## src/rtl/fc_data_mover_bram.sv

```systemverilog
// FC data mover: streams N words from node/weight/bias BRAMs (port A) and accumulates node*weight+bias per 8-bit lane.
// Latency is N+2 cycles from the accepted run to o_done; there is no backpressure and the BRAMs are never written.
module fc_data_mover_bram #(
   parameter int CNT_BIT       = 31,
   parameter int DWIDTH        = 32,
   parameter int AWIDTH        = 12,
   parameter int MEM_SIZE      = 4096,
   parameter int IN_DATA_WITDH = 8
) (
   input  logic                clk,
   input  logic                reset_n,
   input  logic                i_run,
   input  logic [CNT_BIT-1:0]  i_num_cnt,
   output logic                o_idle,
   output logic                o_read,
   output logic                o_write,
   output logic                o_done,
   output logic [AWIDTH-1:0]   addr_b0,
   output logic                ce_b0,
   output logic                we_b0,
   input  logic [DWIDTH-1:0]   q_b0,
   output logic [DWIDTH-1:0]   d_b0,
   output logic [AWIDTH-1:0]   addr_b1,
   output logic                ce_b1,
   output logic                we_b1,
   input  logic [DWIDTH-1:0]   q_b1,
   output logic [DWIDTH-1:0]   d_b1,
   output logic [AWIDTH-1:0]   addr_b2,
   output logic                ce_b2,
   output logic                we_b2,
   input  logic [DWIDTH-1:0]   q_b2,
   output logic [DWIDTH-1:0]   d_b2,
   output logic [31:0]         result_0,
   output logic [31:0]         result_1,
   output logic [31:0]         result_2,
   output logic [31:0]         result_3
);

   localparam int                IW           = IN_DATA_WITDH;
   localparam logic [AWIDTH-1:0] LP_ADDR_LAST = AWIDTH'(MEM_SIZE - 1);

   typedef enum logic [1:0] {
      S_IDLE = 2'd0,
      S_RUN  = 2'd1,
      S_DONE = 2'd2
   } state_t;

   state_t               r_state;
   state_t               w_state_nxt;
   logic                 r_ce;
   logic                 r_acc_vld;
   logic [AWIDTH-1:0]    r_addr;
   logic [CNT_BIT-1:0]   r_rem;
   logic [31:0]          r_result [4];
   logic                 w_accept;

   logic [IW-1:0]        w_node [4];
   logic [IW-1:0]        w_wegt [4];
   logic [IW-1:0]        w_bias [4];
   logic [2*IW-1:0]      w_prod [4];
   logic [31:0]          w_term [4];

   assign w_accept = (r_state == S_IDLE) && i_run;

   always_ff @(posedge clk) begin
      if (!reset_n) begin
         r_state <= S_IDLE;
      end else begin
         r_state <= w_state_nxt;
      end
   end

   always_comb begin
      w_state_nxt = r_state;
      case (r_state)
         S_IDLE: begin
            if (i_run) begin
               w_state_nxt = (i_num_cnt == '0) ? S_DONE : S_RUN;
            end
         end
         // the last accumulation is the cycle with returned data but no read in flight
         S_RUN: begin
            if (r_acc_vld && !r_ce) begin
               w_state_nxt = S_DONE;
            end
         end
         S_DONE:  w_state_nxt = S_IDLE;
         default: w_state_nxt = S_IDLE;
      endcase
   end

   // r_rem counts the reads still to issue after the current one
   always_ff @(posedge clk) begin
      if (!reset_n) begin
         r_ce      <= 1'b0;
         r_acc_vld <= 1'b0;
         r_addr    <= '0;
         r_rem     <= '0;
      end else begin
         r_acc_vld <= r_ce;
         if (w_accept) begin
            r_ce   <= (i_num_cnt != '0);
            r_addr <= '0;
            r_rem  <= i_num_cnt - 1'b1;
         end else if (r_ce) begin
            if (r_rem == '0) begin
               r_ce <= 1'b0;
            end else begin
               r_rem  <= r_rem - 1'b1;
               r_addr <= (r_addr == LP_ADDR_LAST) ? '0 : r_addr + 1'b1;
            end
         end
      end
   end

   // lane 0 is the most significant operand byte
   always_comb begin
      for (int k = 0; k < 4; k++) begin
         w_node[k] = q_b0[DWIDTH-1-IW*k -: IW];
         w_wegt[k] = q_b1[DWIDTH-1-IW*k -: IW];
         w_bias[k] = q_b2[DWIDTH-1-IW*k -: IW];
         w_prod[k] = w_node[k] * w_wegt[k];
         w_term[k] = 32'(w_prod[k]) + 32'(w_bias[k]);
      end
   end

   always_ff @(posedge clk) begin
      if (!reset_n) begin
         for (int k = 0; k < 4; k++) begin
            r_result[k] <= '0;
         end
      end else if (w_accept) begin
         for (int k = 0; k < 4; k++) begin
            r_result[k] <= '0;
         end
      end else if (r_acc_vld) begin
         for (int k = 0; k < 4; k++) begin
            r_result[k] <= r_result[k] + w_term[k];
         end
      end
   end

   assign o_idle   = (r_state == S_IDLE);
   assign o_done   = (r_state == S_DONE);
   assign o_read   = r_ce;
   assign o_write  = r_acc_vld;

   assign addr_b0  = r_addr;
   assign addr_b1  = r_addr;
   assign addr_b2  = r_addr;
   assign ce_b0    = r_ce;
   assign ce_b1    = r_ce;
   assign ce_b2    = r_ce;
   assign we_b0    = 1'b0;
   assign we_b1    = 1'b0;
   assign we_b2    = 1'b0;
   assign d_b0     = '0;
   assign d_b1     = '0;
   assign d_b2     = '0;

   assign result_0 = r_result[0];
   assign result_1 = r_result[1];
   assign result_2 = r_result[2];
   assign result_3 = r_result[3];

endmodule

```

## config.mk

```make
export PLATFORM = asap7
export DESIGN_NAME = fc_data_mover_bram
export DESIGN_NICKNAME = d
export VERILOG_FILES = /design/src/rtl/fc_data_mover_bram.sv
export SDC_FILE = /design/constraint.sdc
export NUM_CORES = 1
export LEC_CHECK = 0
export BUFFER_PORTS_ARGS = -buffer_cell BUFx2_ASAP7_75t_R
export CAP_MARGIN = 20
export CORE_UTILIZATION = 52
export CORNER = BC
export DETAILED_ROUTE_END_ITERATION = 6
export PLACE_DENSITY = 0.77
export SLEW_MARGIN = 15
export SYNTH_ARGS = -nofsm -noshare
export SYNTH_HDL_FRONTEND = slang
export SYNTH_SLANG_ARGS = --single-unit
```

## constraint.sdc

```tcl
# times in ps, capacitances in fF
create_clock -name clk -period 1280 [get_ports clk]
set_input_delay 256 -clock clk [delete_from_list [all_inputs] [get_ports clk]]
set_output_delay 256 -clock clk [all_outputs]
set_load 2 [all_outputs]
```

; After elaboration in Yosys (flattened, before gate mapping)
; Memories as Yosys holds them, arrays and structs flattened.
; Index checks and enable logic that the tools add are counted.
[word_totals]
input_bits = 130
memories = 1
latchBits = 0
mem_bits_rw = 128
rom_bits = 0
output_inout_bits = 270
wordCells = 76
reg_bits = 47
[op_classes]
shifts = 0
n_addsub = 11
n_div = 0
order_cmp = 0
n_reduce_logical = 12
mul = 4
muxes = 27
bitwise = 10
eq_ne = 6
[mem_list]
columns = memory, words, word_bits, rd, rd_clocked_by_memory_dff, wr, line_no
row1 = r_result, 4, 32, 4, 0, 4, 54  ; logic [31:0] r_result [4];
[op_table]
columns = operator, n
row1 = 32-bit two-way mux, 8
row2 = 32-bit by 17-bit adder with 32-bit output, 4
row3 = 31-bit two-way mux, 3
row4 = 16-bit by 8-bit adder with 17-bit output, 4
row5 = 8-bit by 8-bit multiplier with 16-bit output, 4
row6 = 31-bit zero test, 2
row7 = "31-bit by 1-bit subtractor with 31-bit output, second input constant", 2
row8 = 31-bit nonzero test, 1
row9 = "12-bit by 1-bit adder with 12-bit output, second input constant", 1
row10 = "12-bit equality test, second input constant", 1
row11 = 12-bit two-way mux, 1
row12 = 1-bit two-way mux, 11
row13 = 1-bit OR, 8
row14 = 2-bit two-way mux, 3
row15 = "2-bit inequality test, second input constant", 3
row16 = 2-bit AND reduction, 3
row17 = 2-bit one-hot mux with 2 select lines, 1
row18 = "2-bit by 1-bit equality test with 1-bit output, second input constant", 1
row19 = "2-bit equality test, second input constant", 1
row20 = 1-bit logical AND, 2
row21 = 2-bit zero test, 1
row22 = 1-bit NOT, 2
row23 = 2-bit nonzero test, 1
row24 = 2-bit OR reduction, 1
row25 = 1-bit zero test, 1

; Longest topological paths before layout
[depth]
ltp_word = 7
depth_mapped = 24
mapped_depth_nobuf = 24

; Worst setup path after synthesis
; Ideal clock, no wire load.
[synth_path]
kind = in2reg
from = in q_b1[25]
to = mem r_result[0][20]
setup_time_ps = 15.0
path_stages = 20
path_buffers = 2
required_time_ps = 1265.0
t_arrival_ps = 795.5
slack_ps = 469.5
cell_sequence = BUFx2 NAND2x1 FAx1 FAx1 INVx1 FAx1 INVx1 FAx1 INVx1 FAx1 XNOR2x2 OA21x2 OA31x2 OA211x2 OR5x1 AND3x1 OR5x1 BUFx2 XNOR2x2 AND2x2
[synth_rtl]
columns = item, line_no
row1 = start: declaration, 26  ; input logic [DWIDTH-1:0] q_b1,
row2 = end: declaration, 54

==> results.ini <==
[timing]
fin_crit_sh = 0.6171
slew-limit-headroom = 0.3380
fin_crit_ps = 789.9
finalSetupTns_ps = 0
maxSlewViolCount = 0
hold_viol = 0
worst_clock_skew_ps = 6.246
rsz0062_at_grt = no
worst_pin_slew_ps = 211.8
setup_viol = 0
clock.fmax_ghz = 1.266

[critical_path]
path_cells = BUFx2 -> NAND2x1 -> FAx1 -> FAx1 -> INVx1 -> FAx1 -> INVx1 -> FAx1 -> INVx1 -> FAx1 -> XNOR2x2 -> OA21x2 -> OA31x2 -> OA211x2 -> OR5x1 -> AND3x1 -> OR5x1 -> XNOR2x2 -> AND2x2
slowest_stage = FAx1
cp_top_family = adder cells
worstPathMaxFanout = 15
critPathRequiredTime_ps = 1329
cp-start-kind = primary input
criticalPathCategory = primary input to flop
arrival_ps = 839
cpMostUsedCell = FAx1
slowest_delay_ps = 74
cp-end-kind = flop
critPathBufInv = 4

[layout]
nFillCells = 3133
layout_common_cells = INVx1 (442), BUFx2 (300), AND2x2 (274)
layout_commonest_cell = INVx1
instances_no_fill = 3138
antennaDiodeCount = 0
seq_area_um2 = 51.04
multi_input_area_um2 = 227.5
nets = 3287
drive_above_1_share = 0.3924
area_growth_pct = 6.968

[detailed_routing]
first_pass_iters = 4
num_vias = 22556
drt_iter0_markers = 405
drtAntennaViolNets = 0
wl_um = 6551
vias_per_cell = 7.188
wl_m3_um = 3314
drc = 0
wl_m2_um = 2219
wire_per_inst_um = 2.088
wl_m4_um = 762

[cts]
cts_resized = 0
clkSinkCount = 175
postCtsSetupBuffers = 0
cts_root_buffer = BUFx8
cts_hold_buf = 0
cts_tree = built
cts.htree.levels = 4
ctsLongestPathBuffers = 2
cts_buffers = 17
clkTransAtPathRegs_ps = 11
clk_latency_ps = 64

[die]
fp.dieW_um = 26.67
rows = 91
io_pins = 400
start_util = 0.5229
dieHeight_um = 26.67
die_area_um2 = 711.1
core_area_um2 = 605.0

[hold_path]
min_path_type = flop to flop

[logic_synthesis]
syn-instance-count = 2772
synth.cell_area_um2 = 316.4
avgSynthCellArea_um2 = 0.1141
synth_seq_cells = 175
ys_types = 43
ys_warn_count = 1
synth_seq_area_share = 0.1613

[placed_design]
routabilityCongestion = 0.5953
dp_cells = 3106
post-dp-hpwl_um = 5393
io_buffers = 300

[run]
max_cap_violations = 0

[power_and_ir_drop]
power_density_mw_per_mm2 = 4967
leakage_nw = 245.8
ir_worst_vdd_mv = 2.094

[outcome]
status = finished clean

[global_route]
grt_pass1_wl_um = 10430
grt_remaining_overflow = 0
grt_pass1_vias = 21785
grtUsageTotal = 0.1115
grt_max_degree = 92

==> per-layer routing <==
layer  GRT usage  share of wire  vias up
M7             0              0        -
M6             0              0        0
M5       0.02814          0.039        2
M4       0.03715           0.12      271
M3        0.2337           0.51     1306
M2        0.2441           0.34    12546
M1             -              -     8431
==> cells by family (layout without fill, tap and decap cells) <==
kind of cell | count (synthesis) | in the layout | share of synthesized area
XOR/XNOR | 304 | 304 | 0.1541
other | 1 | 99 | 0.0001382
adder cells (fa/ha/maj) | 259 | 259 | 0.1567
AO/OA/AOI/OAI | 390 | 390 | 0.1373
buffers and inverters | 693 | 779 | 0.1195
flip-flops | 175 | 175 | 0.1613
AND/OR/NAND/NOR | 950 | 950 | 0.2708
==> synthesized netlist by cell type, drive strengths merged <==
master / count / area share
AND2: 275 / 0.076
AND3: 87 / 0.024
AND4: 27 / 0.0087
AND5: 8 / 0.0029
AO21: 130 / 0.036
AO211: 2 / 0.0015
AO22: 23 / 0.0095
AO221: 6 / 0.0028
AO31: 2 / 0.0015
AO32: 12 / 0.0044
AOI21: 21 / 0.0077
AOI211: 8 / 0.0044
BUF: 250 / 0.058
DFFHQN: 175 / 0.16
FA: 214 / 0.14
INV: 443 / 0.061
MAJ: 45 / 0.019
NAND2: 201 / 0.056
NAND3: 8 / 0.0045
NOR2: 125 / 0.035
NOR3: 4 / 0.0020
OA21: 51 / 0.016
OA211: 62 / 0.023
OA22: 5 / 0.0023
OA31: 5 / 0.0035
OA33: 3 / 0.0014
OAI21: 50 / 0.018
OAI22: 10 / 0.0046
OR2: 65 / 0.018
OR3: 104 / 0.029
OR4: 32 / 0.010
OR5: 14 / 0.0052
TIELO: 1 / 0.00014
XNOR2: 233 / 0.12
XOR2: 71 / 0.036
==> area by class of cell <==
cell class | instances | area share
tie cells | 99 | 0.01280
well taps | 182 | 0.01568
repair buffers | 304 | 0.06583
multi-input cells | 1903 | 0.6722
clock inverters | 9 | 0.004050
clock buffers | 23 | 0.02128
flip-flops and latches | 175 | 0.1508
inverters | 443 | 0.05730
==> power breakdown <==
group          switching, mW  internal [mW]
clock network          0.101          0.169
registers             0.0110          0.227
logic                  0.567          0.606
total                  0.679           1.00
==> worst reg2reg max path: cells and delay by family (launching register included) <==
kind,cells,stage delay (ps)
xor+xnor,3,92
buf+inv,3,46
compound gates,5,97
simple gates,5,139
fa+ha+maj,3,137
flops,1,34
==> registers in the layout (all words and copies together) (netlist names) <==
name	count
o_write	1
r_rem	31
addr_b0	12
ce_b0	1
r_result	128
r_state	2
==> worst paths after layout <==
path,startpoint,endpoint,slack (ps),depth (start not counted)
worst max register to register,r_result[3][8],r_result[3][26],725,19
worst min-delay path,r_result[1][4],r_result[1][4],36,1
worst min register to register,r_result[1][4],r_result[1][4],36,1
worst max-delay path,q_b1[25],r_result[0][20],490,19
==> stage by stage <==
step | instance area [µm²] | hold WS (ps) | total power, mW | setup WS (ps) | util
after floorplan | 320.7 | 34.40 | 1.338 | 469.5 | -
after CTS | 338.4 | 36.35 | 1.686 | 494.5 | 0.5594
final | 338.4 | 36.18 | 1.681 | 490.1 | 0.5594
after global placement | 329.9 | 35.67 | 1.404 | 436.3 | 0.5452
after global routing | 338.4 | 37.78 | 1.741 | 473.7 | 0.5594
after detailed placement | 329.9 | 35.85 | 1.415 | 426.0 | 0.5452
Power figures use the tool's default switching activity.
